File: config.mk
export PLATFORM = ihp-sg13g2
export DESIGN_NAME = jtag_host_driver
export DESIGN_NICKNAME = d
export VERILOG_FILES = /design/src/rtl/jtag_host_driver.sv
export SDC_FILE = /design/constraint.sdc
export NUM_CORES = 1
export LEC_CHECK = 0
export ABC_AREA = 1
export ABC_CLOCK_PERIOD_IN_PS = 3200
export BUFFER_PORTS_ARGS = -buffer_cell sg13g2_buf_2
export CAP_MARGIN = 20
export CORE_MARGIN = 20
export CORE_UTILIZATION = 55
export CTS_CLUSTER_DIAMETER = 150
export DETAILED_ROUTE_END_ITERATION = 8
export MAX_ROUTING_LAYER = Metal4
export PLACE_DENSITY = 0.78
export SYNTH_ARGS = -nofsm -noshare
export SYNTH_HDL_FRONTEND = slang
export SYNTH_SLANG_ARGS = --single-unit
export TNS_END_PERCENT = 10
File: constraint.sdc
create_clock -name clk_i -period 3.2 [get_ports clk_i]
set_input_delay 0.16 -clock clk_i [delete_from_list [all_inputs] [get_ports clk_i]]
set_output_delay 0.16 -clock clk_i [all_outputs]
set_load 0.005 [all_outputs]
File: src/rtl/jtag_host_driver.sv
// jtag_host_driver
//
// Host-side JTAG initiator for the SoC debug module TAP. On-FPGA logic issues
// TAP reset, IR/DR scans and Run-Test/Idle cycles through a valid/ready command
// port. The captured TDO bits come back on a valid/ready response port. Every
// command starts and ends with the TAP in Run-Test/Idle.
//
// Parameters:
//   MaxLen - maximum scan length in bits, and the width of the data buses
//   ClkDiv - TCK half-period in clk_i cycles (>= 1)
//   LenW   - width of the length field (derived, do not override)
//
// Ports:
//   clk_i, rst_ni             - clock, synchronous active-low reset
//   req_valid_i / req_ready_o - command handshake
//   req_op_i                  - 00 TAP_RESET, 01 SCAN_IR, 10 SCAN_DR, 11 RUN_IDLE
//   req_len_i                 - scan length or idle TCK count (clamped to MaxLen)
//   req_data_i                - TDI data, LSB shifted first
//   rsp_valid_o / rsp_ready_i - response handshake
//   rsp_data_o                - captured TDO, bit i = i-th bit shifted out
//   busy_o                    - high from command accept until response handshake
//   jtag_tck_o/tms_o/tdi_o    - TAP pins, jtag_tdo_i TAP output
//   jtag_trst_no              - TAP reset, active low
//
// Build option:
//   JTAG_DRV_TDO_LATE_EN - when defined, TDO is sampled on the last clk_i cycle
//   before TCK falls instead of on the cycle TCK rises.

module jtag_host_driver #(
  parameter int unsigned MaxLen = 64,
  parameter int unsigned ClkDiv = 2,
  parameter int unsigned LenW   = $clog2(MaxLen + 1)
) (
  input  logic              clk_i,
  input  logic              rst_ni,
  input  logic              req_valid_i,
  output logic              req_ready_o,
  input  logic [1:0]        req_op_i,
  input  logic [LenW-1:0]   req_len_i,
  input  logic [MaxLen-1:0] req_data_i,
  output logic              rsp_valid_o,
  input  logic              rsp_ready_i,
  output logic [MaxLen-1:0] rsp_data_o,
  output logic              busy_o,
  output logic              jtag_tck_o,
  output logic              jtag_tms_o,
  output logic              jtag_tdi_o,
  input  logic              jtag_tdo_i,
  output logic              jtag_trst_no
);

  localparam int unsigned DivW = $clog2(ClkDiv + 1);

  localparam logic [1:0] OpReset   = 2'b00;
  localparam logic [1:0] OpScanIr  = 2'b01;
  localparam logic [1:0] OpScanDr  = 2'b10;
  localparam logic [1:0] OpRunIdle = 2'b11;

  typedef enum logic [2:0] {
    StIdle,
    StPre,
    StShift,
    StPost,
    StResp
  } state_e;

  state_e            state_q, state_d;
  logic [1:0]        op_q, op_d;
  logic [LenW-1:0]   len_q, len_d;
  logic [MaxLen-1:0] data_q, data_d;
  logic [MaxLen-1:0] cap_q, cap_d;
  logic [LenW-1:0]   cnt_q, cnt_d;
  logic [2:0]        pre_q, pre_d;
  logic [DivW-1:0]   div_q, div_d;
  logic              tck_q, tck_d;
  logic              tms_q, tms_d;
  logic              tdi_q, tdi_d;
  logic              trst_q;
  logic              req_ready_q, req_ready_d;
  logic              rsp_valid_q, rsp_valid_d;
  logic              busy_q, busy_d;

  logic            running;
  logic            div_hit;
  logic            rise_ev;
  logic            fall_ev;
  logic            sample_ev;
  logic            scan_op;
  logic [LenW-1:0] len_clamped;
  logic [2:0]      pre_nxt;
  logic [2:0]      pre_last;

  // TMS value for step idx of the Idle -> Shift (or Idle -> TLR -> Idle) walk.
  function automatic logic pre_tms(input logic [1:0] op, input logic [2:0] idx);
    case (op)
      OpReset:  pre_tms = (idx < 3'd5);
      OpScanIr: pre_tms = (idx < 3'd2);
      default:  pre_tms = (idx == 3'd0);
    endcase
  endfunction

  assign running     = (state_q == StPre) || (state_q == StShift) || (state_q == StPost);
  assign div_hit     = (div_q == DivW'(ClkDiv - 1));
  assign rise_ev     = running && div_hit && !tck_q;
  assign fall_ev     = running && div_hit && tck_q;
  assign scan_op     = (op_q == OpScanIr) || (op_q == OpScanDr);
  assign len_clamped = (req_len_i > LenW'(MaxLen)) ? LenW'(MaxLen) : req_len_i;
  assign pre_nxt     = pre_q + 3'd1;

  always_comb begin
    case (op_q)
      OpReset:  pre_last = 3'd5;
      OpScanIr: pre_last = 3'd3;
      default:  pre_last = 3'd2;
    endcase
  end

`ifdef JTAG_DRV_TDO_LATE_EN
  // Last high-phase cycle; with ClkDiv == 1 that is the rising cycle itself.
  assign sample_ev = (ClkDiv == 1) ? rise_ev :
                     (running && tck_q && (int'(div_q) == int'(ClkDiv) - 2));
`else
  assign sample_ev = rise_ev;
`endif

  always_comb begin
    state_d     = state_q;
    op_d        = op_q;
    len_d       = len_q;
    data_d      = data_q;
    cap_d       = cap_q;
    cnt_d       = cnt_q;
    pre_d       = pre_q;
    div_d       = div_q;
    tck_d       = tck_q;
    tms_d       = tms_q;
    tdi_d       = tdi_q;
    req_ready_d = 1'b0;
    rsp_valid_d = rsp_valid_q;
    busy_d      = busy_q;

    // TCK divider: each half-period lasts ClkDiv cycles while a sequence runs.
    if (running) begin
      if (div_hit) begin
        div_d = '0;
        tck_d = ~tck_q;
      end else begin
        div_d = div_q + DivW'(1);
      end
    end

    if (sample_ev && (state_q == StShift) && scan_op) begin
      for (int unsigned i = 0; i < MaxLen; i++) begin
        if (cnt_q == LenW'(i)) begin
          cap_d[i] = jtag_tdo_i;
        end
      end
    end

    // TMS/TDI for the next TCK period are loaded on the falling-edge cycle.
    unique case (state_q)
      StIdle: begin
        req_ready_d = 1'b1;
        if (req_valid_i && req_ready_q) begin
          req_ready_d = 1'b0;
          busy_d      = 1'b1;
          op_d        = req_op_i;
          len_d       = len_clamped;
          data_d      = req_data_i;
          cap_d       = '0;
          cnt_d       = '0;
          pre_d       = '0;
          div_d       = '0;
          tck_d       = 1'b0;
          tdi_d       = 1'b0;
          if (req_op_i == OpReset) begin
            state_d = StPre;
            tms_d   = 1'b1;
          end else if (len_clamped == '0) begin
            // Empty scan or idle: answer immediately without touching TCK.
            state_d     = StResp;
            rsp_valid_d = 1'b1;
          end else if (req_op_i == OpRunIdle) begin
            state_d = StShift;
            tms_d   = 1'b0;
          end else begin
            state_d = StPre;
            tms_d   = 1'b1;
          end
        end
      end

      StPre: begin
        if (fall_ev) begin
          if (pre_q == pre_last) begin
            if (op_q == OpReset) begin
              state_d = StResp;
            end else begin
              state_d = StShift;
              cnt_d   = '0;
              tms_d   = (len_q == LenW'(1));
              tdi_d   = data_q[0];
            end
          end else begin
            pre_d = pre_nxt;
            tms_d = pre_tms(op_q, pre_nxt);
          end
        end
      end

      StShift: begin
        if (fall_ev) begin
          if (cnt_q == len_q - LenW'(1)) begin
            tdi_d = 1'b0;
            if (op_q == OpRunIdle) begin
              state_d = StResp;
            end else begin
              state_d = StPost;
              pre_d   = '0;
              tms_d   = 1'b1;
            end
          end else begin
            cnt_d  = cnt_q + LenW'(1);
            data_d = data_q >> 1;
            tdi_d  = scan_op && data_q[1];
            // Last scan bit leaves Shift through Exit1.
            tms_d  = scan_op && (cnt_q + LenW'(2) == len_q);
          end
        end
      end

      StPost: begin
        if (fall_ev) begin
          if (pre_q == 3'd0) begin
            pre_d = 3'd1;
            tms_d = 1'b0;
          end else begin
            state_d = StResp;
          end
        end
      end

      StResp: begin
        // Entered on the final falling edge; valid rises one cycle later.
        rsp_valid_d = 1'b1;
        if (rsp_valid_q && rsp_ready_i) begin
          rsp_valid_d = 1'b0;
          busy_d      = 1'b0;
          state_d     = StIdle;
        end
      end

      default: state_d = StIdle;
    endcase
  end

  always_ff @(posedge clk_i) begin
    if (!rst_ni) begin
      state_q     <= StIdle;
      op_q        <= OpReset;
      len_q       <= '0;
      data_q      <= '0;
      cap_q       <= '0;
      cnt_q       <= '0;
      pre_q       <= '0;
      div_q       <= '0;
      tck_q       <= 1'b0;
      tms_q       <= 1'b1;
      tdi_q       <= 1'b0;
      trst_q      <= 1'b0;
      req_ready_q <= 1'b0;
      rsp_valid_q <= 1'b0;
      busy_q      <= 1'b0;
    end else begin
      state_q     <= state_d;
      op_q        <= op_d;
      len_q       <= len_d;
      data_q      <= data_d;
      cap_q       <= cap_d;
      cnt_q       <= cnt_d;
      pre_q       <= pre_d;
      div_q       <= div_d;
      tck_q       <= tck_d;
      tms_q       <= tms_d;
      tdi_q       <= tdi_d;
      trst_q      <= 1'b1;
      req_ready_q <= req_ready_d;
      rsp_valid_q <= rsp_valid_d;
      busy_q      <= busy_d;
    end
  end

  assign req_ready_o  = req_ready_q;
  assign rsp_valid_o  = rsp_valid_q;
  assign rsp_data_o   = cap_q;
  assign busy_o       = busy_q;
  assign jtag_tck_o   = tck_q;
  assign jtag_tms_o   = tms_q;
  assign jtag_tdi_o   = tdi_q;
  assign jtag_trst_no = trst_q;

endmodule
==> flow_metrics.env, run 1 <==
export IMPL_first_pass_iters=4
export IMPL_cp_slowest_cell="dfrbpq_1"
export IMPL_cts_sinks=159
export IMPL_rr_worst_depth=12
export IMPL_switching_share=0.2530
export IMPL_worstMarginPinSlew_ps=321.0
export IMPL_synth_common_cells="dfrbpq_1, nor2_1, a21oi_1"
export IMPL_grt_pass1_vias=8540
export IMPL_clock_latency_ps=370
export IMPL_r2r_start="state_q[2]"
export IMPL_yosys_area_top_type_share=0.4760
export IMPL_clkTransAtPathRegs_ps=30
export IMPL_violations="max-fanout violations"
export IMPL_wl_um=33510
export IMPL_die_h_um=212.5
export IMPL_die_area_um2=45150
export IMPL_dr_wl_metal3_um=15220
export IMPL_cp_data_required_time_ps=3420
export IMPL_internal_power_mw=5.333
export IMPL_synth_distinct_cells=31
export IMPL_path_buf_inv=4
export IMPL_vias=8271
export IMPL_fanout_violations=1
export IMPL_coreArea_um2=28660
export IMPL_nNetsFinal=1541
export IMPL_utilization=0.7054
export IMPL_die_width_um=212.5
export IMPL_routedWlPerCell_um=22.92
export IMPL_crit_family="simple AND/OR/NAND/NOR gates"
export IMPL_n_fill_cell=1423
export IMPL_dp_hpwl_um=26180
export IMPL_combPwrFrac=0.210
export IMPL_path_class="register to register"
export IMPL_drt_vias_per_instance=5.657
export IMPL_crit_path_start_kind="register"
export IMPL_fin_setup_tns_ps=0
export IMPL_max_slew_margin=0.8720
export IMPL_num_antenna_cells=0
export IMPL_cp_num_cells=12
export IMPL_end_kind="register"
export IMPL_setup_viol=0
export IMPL_startpoint="state_q[2]"
export IMPL_fin_crit_sh=0.6608
export IMPL_p_per_area_nw_per_um2=353.2
export IMPL_cts_root_buffer="buf_8"
export IMPL_yosysSeqAreaShare=0.4760
export IMPL_syn_cell_area_um2=16360
export IMPL_synth_area_top_cells="dfrbpq_1, nor2_1, a21oi_1, nor3_1, o21ai_1"
export IMPL_grt_antenna_before_repair=0
export IMPL_crit_arrival_ps=2340
export IMPL_hp_class="input pin to register"
export IMPL_ir_drop_mv=5.161
export IMPL_finalCriticalPeriod_ps=2115
export IMPL_wirelength_metal2_um=16830
export IMPL_r2r_end="rsp_data_o[7]"
export IMPL_max_stage_delay_ps=230
export IMPL_hold_viol=0
export IMPL_syn_area_per_cell_um2=15.28
export IMPL_ant_nets=0
export IMPL_synthCells=1071
export IMPL_maxCapViolations=0
export IMPL_port_buffers=148
export IMPL_grt_usage=0.1375
export IMPL_seq_power_share=0.492
export IMPL_metal4_length_um=1455
export IMPL_status="finished, violations left"
export IMPL_rsz0062_at_grt="no"
export IMPL_numCtsBuffers=49
export IMPL_cts_tree="done"
export IMPL_p_clk_frac=0.299
export IMPL_drc=0
export IMPL_grt_max_degree=17
export IMPL_power_switching_mw=1.806
export IMPL_h_tree_depth=5
export IMPL_clk_path_buf_depth=3
export IMPL_num_rows=44
export IMPL_grt_pass1_wl_um=52940
export IMPL_place_congestion=0.6820
export IMPL_reg2reg_slack_ps=1090
export IMPL_crit_chain="nor2_2, nand2_1, buf_1, a21oi_2, nand2_1, nor4_2, nand2_1, inv_4, buf_1, buf_1, a21oi_1, nor3_1"
export IMPL_yosysTopAreaCell="dfrbpq_1"
export IMPL_cp_max_fo=8
export IMPL_syn_to_final_growth_pct=23.54
export IMPL_finClkSkew_ps=7.665
export IMPL_tapcell_inserted=0
export IMPL_ys_ff_latch=159
export IMPL_synth_ff_type="dfrbpq_1"
export IMPL_final_max_slew_viol_count=0
export IMPL_fmax_ghz=0.4729
export IMPL_cts_resized=0
export IMPL_ys_warn_count=1
export IMPL_grt_overflow_total=0
export IMPL_total_power_mw=7.141
export IMPL_drtIter0Drc=493
export IMPL_num_io_pins=149
export IMPL_power_leakage_nw=642.9
export IMPL_initial_core_util=0.5710
export IMPL_drive_gt1_frac=0.1963
export IMPL_worstSetupEndpoint="rsp_data_o[7]"
## power groups by stage
| stage | Clock, mW | Sequential [mW] | Combinational, mW |
|---|---|---|---|
| floorplan | 0 | 3.46 | 1.45 |
| global placement | 0 | 3.52 | 1.44 |
| detailed placement | 0 | 3.54 | 1.47 |
| CTS | 2.16 | 3.52 | 1.48 |
| global route | 2.26 | 3.55 | 1.69 |
| finish | 2.13 | 3.51 | 1.50 |
## stage by stage
stage / instances / hold slack [ps] / setup slack [ps] / area, um^2
after global placement: 1403 / 278.3 / 1214 / 18560
after detailed placement: 1403 / 280.8 / 1129 / 18560
after CTS: 1462 / 15.93 / 1107 / 20220
after global routing: 1462 / 23.16 / 860.6 / 20220
final: 1462 / 48.35 / 1085 / 20220
after floorplan: 1229 / 192.2 / 1754 / 17510
## sequential cells by signal, summed over array words and instances, names as in the netlist
| register | cells |
|---|---|
| data_q | 64 |
| rsp_data_o | 64 |
| cnt_q | 7 |
| len_q | 7 |
| pre_q | 3 |
| state_q | 3 |
| div_q | 2 |
| op_q | 2 |
| busy_o | 1 |
| jtag_tck_o | 1 |
| jtag_tdi_o | 1 |
| jtag_tms_o | 1 |
| jtag_trst_no | 1 |
| req_ready_o | 1 |
| rsp_valid_o | 1 |
## layout by cell type, fill, tap and decap left out
cell type      instances
tiehi                159
a21oi_1              117
nand2_2               13
nand2b_1              69
and3_1                 2
a22oi_1                3
a21o_1                 1
nor2b_1               11
inv_2                  2
xnor2_1               13
nor3_1                91
buf_8                 33
nand3_1               21
inv_4                  4
dlygate4sd3_1          9
dfrbpq_1             159
xor2_1                 3
buf_16                16
nor2_1               159
nor4_2                 2
o21ai_1               81
nor4_1                56
a21oi_2               31
or3_1                  1
nand2_1               59
nor2_2                36
nand4_1                8
nor3_2                 1
buf_2                149
buf_1                112
inv_1                 41
## metal layers
layer / vias to the layer above / GRT usage / part of all wire
Metal4: 0 / 0.003847 / 0.043
Metal1: 4388 / - / -
Metal3: 238 / 0.1615 / 0.45
Metal5: - / - / 0
Metal2: 3645 / 0.2402 / 0.50
## logic make-up (layout without fill, tap and decap cells)
group | after synthesis | count (layout) | synth area share
AOI/OAI and AO/OA | 233 | 233 | 0.1400
xor gates and xnor gates | 16 | 16 | 0.01419
buffers and inverters | 133 | 366 | 0.08504
DFF | 159 | 159 | 0.4760
other | 1 | 159 | 0.0004435
and+or+nand+nor | 529 | 529 | 0.2843
## worst min-delay path by stage
stage	start	endpoint	slack (ps)	cells past startpoint
CTS	req_op_i[1]	op_q[1]	20	3
floorplan	rst_ni	jtag_trst_no	190	0
global route	req_len_i[6]	len_q[5]	20	4
detailed placement	rsp_data_o[31]	rsp_data_o[31]	280	2
finish	req_len_i[6]	len_q[5]	50	4
global placement	rsp_data_o[31]	rsp_data_o[31]	280	2
## worst register-to-register path: stages (launching register included)
cell	delay [ps]
dfrbpq_1	230
nor2_2	80
nand2_1	130
buf_1	200
a21oi_2	130
nand2_1	170
nor4_2	150
nand2_1	230
inv_4	70
buf_1	140
buf_1	200
a21oi_1	110
nor3_1	120
## cell type report
type                       count  area (um^2)  share of cell area
clock buffer                  49         1504             0.07440
clock inverter                 1        5.443           0.0002693
inverter                      46        275.8             0.01364
multi-input combinational    778         7176              0.3550
sequential                   159         7789              0.3853
tie                          159         1154             0.05708
timing repair buffer         270         2312              0.1143
## timing repair
action	in CTS	in global routing
setup buffers	0	0
hold buffers	9	0
endpoints found under the hold margin	8	0
Note: power is estimated with default switching activity, not from simulation.
==> run 2: changes to the inputs <==
Settings changed: ABC_AREA 1 to 0, ABC_CLOCK_PERIOD_IN_PS 3200 to 2200.
Clock period 3.2 ns to 2.2 ns, I/O delays scaled along.
==> run 2 against run 1 <==
Compared with the run above:
- the flow still finishes with violations (max-fanout violations)
- die area up 1.1%
- combinational power increased by 47%
- cell area rose by 0.75%
- cell count shrank 4.9%
- synthesized cell count decreased by 5.7%
- worst hold slack worse by 15 ps
- clock power increased by 46%
- register-to-register slack worse by 830 ps
- synthesized area is 1.4% higher
- global-route usage increased by 0.34 points
- highest routed layer unchanged
==> flow_metrics.env, run 2 <==
export IMPL_status="finished, violations left"
export IMPL_violations="max-fanout violations"
export IMPL_final_cells=1390
export IMPL_r2r_end="rsp_data_o[59]"
export IMPL_die_width_um=213.7
export IMPL_routedWlPerCell_um=24.69
export IMPL_syn_cell_area_um2=16590
export IMPL_cts_hold_buffers_added=14
export IMPL_num_rows=45
export IMPL_drtIter0Drc=421
export IMPL_rr_worst_depth=9
export IMPL_dr_wl_metal3_um=14660
export IMPL_cts_resized=0
export IMPL_vias=8100
export IMPL_tapcell_inserted=0
export IMPL_cts_sinks=159
export IMPL_power_leakage_nw=692.8
export IMPL_cts_setup_buffers=0
export IMPL_holdWs_ps=33.02
export IMPL_end_kind="register"
export IMPL_total_power_mw=9.940
export IMPL_grt_antenna_before_repair=0
export IMPL_hp_class="input pin to register"
export IMPL_coreArea_um2=29470
export IMPL_fmax_ghz=0.5152
export IMPL_crit_path_start_kind="register"
export IMPL_fin_setup_tns_ps=0
export IMPL_setup_viol=0
export IMPL_cp_slowest_cell="nand2_1"
export IMPL_hold_viol=0
export IMPL_path_class="register to register"
export IMPL_crit_arrival_ps=2180
export IMPL_drt_vias_per_instance=5.827
export IMPL_cts_tree="done"
export IMPL_crit_family="simple AND/OR/NAND/NOR gates"
export IMPL_place_inst=1326
export IMPL_synth_area_top_cells="dfrbpq_1, a21oi_1, mux2_1, o21ai_1, nand3_1"
export IMPL_max_slew_margin=0.8350
export IMPL_syn_to_final_growth_pct=22.78
export IMPL_die_h_um=213.7
export IMPL_cp_max_fo=8
export IMPL_wl_um=34320
export IMPL_ys_warn_count=1
export IMPL_cp_data_required_time_ps=2440
export IMPL_grt_max_degree=17
export IMPL_first_pass_iters=4
export IMPL_startpoint="state_q[1]"
export IMPL_cts_root_buffer="buf_8"
export IMPL_yosys_area_top_type_share=0.4695
export IMPL_nNetsFinal=1469
export IMPL_finalCriticalPeriod_ps=1941
export IMPL_maxCapViolations=0
export IMPL_reg2reg_slack_ps=260
export IMPL_syn_area_per_cell_um2=16.42
export IMPL_finClkSkew_ps=9.013
export IMPL_synth_most_common_cell="dfrbpq_1"
export IMPL_clock_latency_ps=370
export IMPL_grt_pass1_wl_um=54270
export IMPL_yosysTopAreaCell="dfrbpq_1"
export IMPL_cp_num_cells=9
export IMPL_ir_drop_mv=19.09
export IMPL_drive_gt1_frac=0.1755
export IMPL_synth_ff_type="dfrbpq_1"
export IMPL_grt_pass1_vias=8369
export IMPL_crit_top_cell="buf_1"
export IMPL_numCtsBuffers=49
export IMPL_worstMarginPinSlew_ps=413.7
export IMPL_num_antenna_cells=0
export IMPL_p_per_area_nw_per_um2=488.0
export IMPL_fanout_violations=1
export IMPL_h_tree_depth=5
export IMPL_max_stage_delay_ps=280
export IMPL_synthCells=1010
export IMPL_yosysSeqAreaShare=0.4695
export IMPL_metal4_length_um=1349
export IMPL_crit_chain="buf_1, a21oi_1, nor2b_1, nand2_1, nand2_1, buf_8, buf_1, buf_1, a21oi_1"
export IMPL_final_max_slew_viol_count=0
export IMPL_rsz0062_at_grt="no"
export IMPL_num_io_pins=149
export IMPL_ant_nets=0
export IMPL_dp_hpwl_um=26520
export IMPL_drc=0
export IMPL_initial_core_util=0.5628
export IMPL_synth_common_cells="dfrbpq_1, a21oi_1, o21ai_1"
export IMPL_wirelength_metal2_um=18310
export IMPL_synth_distinct_cells=36
export IMPL_grt_overflow_total=0
export IMPL_port_buffers=148
export IMPL_grt_usage=0.1410
export IMPL_place_congestion=0.6667
export IMPL_r2r_start="state_q[1]"
export IMPL_clkTransAtPathRegs_ps=30
export IMPL_worstSetupEndpoint="rsp_data_o[59]"
export IMPL_path_buf_inv=4
export IMPL_fin_crit_sh=0.8822
export IMPL_clk_path_buf_depth=3
export IMPL_final_cell_mix="dfrbpq_1, tiehi, buf_2, a21oi_1, buf_1"
export IMPL_ys_ff_latch=159
export IMPL_die_area_um2=45650
run 2: cell types whose count changed after synthesis, moves of 16 or more:
| cell | previous run | this run |
|---|---|---|
| nor2_2 | 36 | 4 |
| nor3_1 | 91 | 13 |
| and2_1 | 0 | 23 |
| nor2_1 | 159 | 32 |
| nand2_2 | 13 | 29 |
| a21oi_1 | 117 | 148 |
| nand3_1 | 21 | 84 |
| nor4_1 | 56 | 7 |
| mux2_1 | 0 | 68 |
| inv_1 | 40 | 13 |
| nand2_1 | 59 | 81 |
| a21oi_2 | 31 | 2 |
run 2: worst min-delay path by stage:
stage | from | end | slack (ps) | depth (start not counted)
after floorplan | rst_ni | jtag_trst_no | 140 | 0
after global placement | rst_ni | jtag_trst_no | 230 | 1
after detailed placement | rst_ni | jtag_trst_no | 240 | 1
after CTS | req_data_i[19] | data_q[19] | 10 | 4
after global routing | req_data_i[50] | data_q[50] | 7 | 4
final | req_data_i[16] | data_q[16] | 30 | 4
run 2: metal layers:
layer,track usage,up-vias,share of wire
Metal4,0.004113,0,0.039
Metal3,0.1551,234,0.43
Metal2,0.2596,3649,0.53
Metal1,-,4217,-
Metal5,-,-,0
run 2: final cells by class:
class | count | area (um^2)
fillers | 1417 | 9106
flip-flops and latches | 159 | 7789
multi-input cells | 736 | 7443
repair buffers | 273 | 2402
clock buffers | 49 | 1504
tie cells | 159 | 1154
inverters | 13 | 70.76
clock inverters | 1 | 5.443
run 2: worst register-to-register path, delay by kind of cell (launching register included):
| family | cells | stage delay [ps] |
|---|---|---|
| simple gates | 3 | 760 |
| buf+inv | 4 | 650 |
| flops | 1 | 260 |
| compound gates | 2 | 140 |
run 2: kinds of logic (layout without fill, tap and decap cells):
family                    after synthesis  count (layout)  synth area share
and+or+nand+nor                       394             394            0.2156
AOI/OAI and AO/OA                     258             258            0.1447
DFF                                   159             159            0.4695
buffers and inverters                 114             336           0.08137
muxes                                  68              68           0.07437
xor gates and xnor gates               16              16           0.01400
other                                   1             159         0.0004375
run 2: power breakdown:
part	internal [mW]	switching [mW]	total, mW
Combinational	1.06	1.15	2.21
Sequential	4.44	0.181	4.62
Clock	2.16	0.962	3.12
Total	7.65	2.29	9.94
run 2: metrics by stage:
| stage | instance area (um^2) | setup slack [ps] | utilization |
|---|---|---|---|
| 2_1_floorplan | 17740 | 721.6 | - |
| 3_3_place_gp | 18620 | 357.2 | 0.6318 |
| 3_5_place_dp | 18630 | 275.7 | 0.6321 |
| 4_1_cts | 20370 | 271.2 | 0.6910 |
| 5_1_grt | 20370 | 85.30 | 0.6910 |
| 6_report | 20370 | 259.1 | 0.6910 |
==> run 3: changes to the inputs <==
Settings changed: CORE_UTILIZATION 55 to 30, PLACE_DENSITY 0.78 to 0.47.
==> run 3 against run 2 <==
Compared with the run above:
- the flow still finishes with violations (max-fanout violations)
- non-clock buffer count is 2 lower
- worst hold slack worse by 4.3 ps
- worst setup slack better by 21 ps
==> flow_metrics.env, run 3 (synthesized netlist as in run 2, its figures left out) <==
export IMPL_status="finished, violations left"
export IMPL_violations="max-fanout violations"
export IMPL_ant_nets=0
export IMPL_grt_overflow_total=0
export IMPL_switching_share=0.2332
export IMPL_fin_setup_tns_ps=0
export IMPL_num_rows=61
export IMPL_grt_pass1_wl_um=58230
export IMPL_setup_viol=0
export IMPL_cts_tree="done"
export IMPL_power_switching_mw=2.342
export IMPL_p_per_area_nw_per_um2=491.9
export IMPL_total_power_mw=10.04
export IMPL_maxCapViolations=0
export IMPL_drt_vias_per_instance=5.610
export IMPL_internal_power_mw=7.698
export IMPL_fin_crit_sh=0.8729
export IMPL_cts_root_buffer="buf_8"
export IMPL_coreArea_um2=54120
export IMPL_hold_viol=0
export IMPL_place_congestion=0.6505
export IMPL_fmax_ghz=0.5208
export IMPL_die_area_um2=75710
export IMPL_fanout_violations=1
export IMPL_combPwrFrac=0.226
export IMPL_vias=7786
export IMPL_worstMarginPinSlew_ps=409.1
export IMPL_h_tree_depth=5
export IMPL_drive_gt1_frac=0.1844
export IMPL_path_class="register to register"
export IMPL_seq_power_share=0.458
export IMPL_final_common_cell="buf_2"
export IMPL_cp_max_fo=8
export IMPL_port_buffers=148
export IMPL_numCtsBuffers=49
export IMPL_die_h_um=275.2
export IMPL_grt_pass1_vias=8391
export IMPL_clock_latency_ps=380
export IMPL_crit_path_start_kind="register"
export IMPL_num_io_pins=149
export IMPL_end_kind="register"
export IMPL_hp_class="input pin to register"
export IMPL_tapcell_inserted=0
export IMPL_first_pass_iters=4
export IMPL_grt_usage=0.09068
export IMPL_holdWs_ps=28.76
export IMPL_max_stage_delay_ps=420
export IMPL_p_clk_frac=0.316
export IMPL_cp_slowest_cell="nor3_2"
export IMPL_clkTransAtPathRegs_ps=30
export IMPL_drc=0
export IMPL_finClkSkew_ps=12.79
export IMPL_cp_data_required_time_ps=2440
export IMPL_num_antenna_cells=0
export IMPL_routedWlPerCell_um=27.23
export IMPL_wl_um=37800
export IMPL_cts_resized=0
export IMPL_path_buf_inv=1
export IMPL_crit_chain="nor2_2, nand2_1, nor2_2, nand3_1, nor3_2, buf_2, nand3_1, a21oi_1"
export IMPL_die_width_um=275.2
export IMPL_grt_max_degree=17
export IMPL_power_leakage_nw=2203
export IMPL_cts_sinks=159
export IMPL_finalCriticalPeriod_ps=1920
export IMPL_crit_arrival_ps=2160
export IMPL_ir_drop_mv=6.291
export IMPL_syn_to_final_growth_pct=23.07
export IMPL_clk_path_buf_depth=3
export IMPL_dp_hpwl_um=29770
export IMPL_grt_antenna_before_repair=0
export IMPL_drtIter0Drc=301
export IMPL_nNetsFinal=1467
export IMPL_initial_core_util=0.3065
export IMPL_final_max_slew_viol_count=0
export IMPL_crit_family="simple AND/OR/NAND/NOR gates"
export IMPL_final_cell_mix="buf_2, dfrbpq_1, tiehi, a21oi_1, o21ai_1"
export IMPL_max_slew_margin=0.8368
export IMPL_rsz0062_at_grt="no"
[run 3: cell type report]
cell class              instances  area, um^2
inverters                      13       70.76
clock inverters                 1       5.443
flip-flops and latches        159        7789
fillers                      3497       33710
clock buffers                  49        1504
tie cells                     159        1154
multi-input cells             736        7443
repair buffers                271        2449
[run 3: path summary, 6_finish.rpt]
path | startpoint | to | slack [ps] | cells after the start
max reg2reg | state_q[0] | rsp_data_o[4] | 280 | 8
min reg2reg | data_q[27] | data_q[27] | 290 | 2
min | req_data_i[18] | data_q[18] | 30 | 4
max | state_q[0] | rsp_data_o[4] | 280 | 8
[run 3: through the flow]
step / setup slack (ps) / instance area [um^2] / util / cells
final: 279.7 / 20420 / 0.3772 / 1388
after global routing: 105.0 / 20420 / 0.3772 / 1388
after CTS: 264.8 / 20400 / 0.3769 / 1387
after detailed placement: 271.3 / 18660 / 0.3448 / 1323
after global placement: 287.3 / 18660 / 0.3448 / 1323
after floorplan: 721.6 / 17740 / - / 1168
[run 3: worst min-delay path, cell delays in order]
cell,delay (ps)
buf_2,60
mux2_1,110
nand2b_1,40
a21oi_1,50
[run 3: layer usage]
layer,track usage,up-vias,wire [um]
Metal1,-,4210,-
Metal2,0.1569,3497,19780
Metal3,0.1098,79,17490
Metal4,0.0002817,0,525
Metal5,-,-,0
[run 3: repair_timing]
| action | 4_1_cts | 5_1_grt |
|---|---|---|
| hold buffers | 14 | 1 |
| setup buffers | 0 | 0 |
| endpoints found under the hold margin | 18 | 1 |
[run 3: power by group through the flow]
| stage | Clock, mW | Combinational [mW] | Sequential (mW) |
|---|---|---|---|
| floorplan | 0 | 2.09 | 4.56 |
| global placement | 0 | 2.26 | 4.64 |
| detailed placement | 0 | 2.26 | 4.64 |
| CTS | 3.24 | 2.29 | 4.60 |
| global route | 3.37 | 2.51 | 4.63 |
| finish | 3.18 | 2.27 | 4.60 |
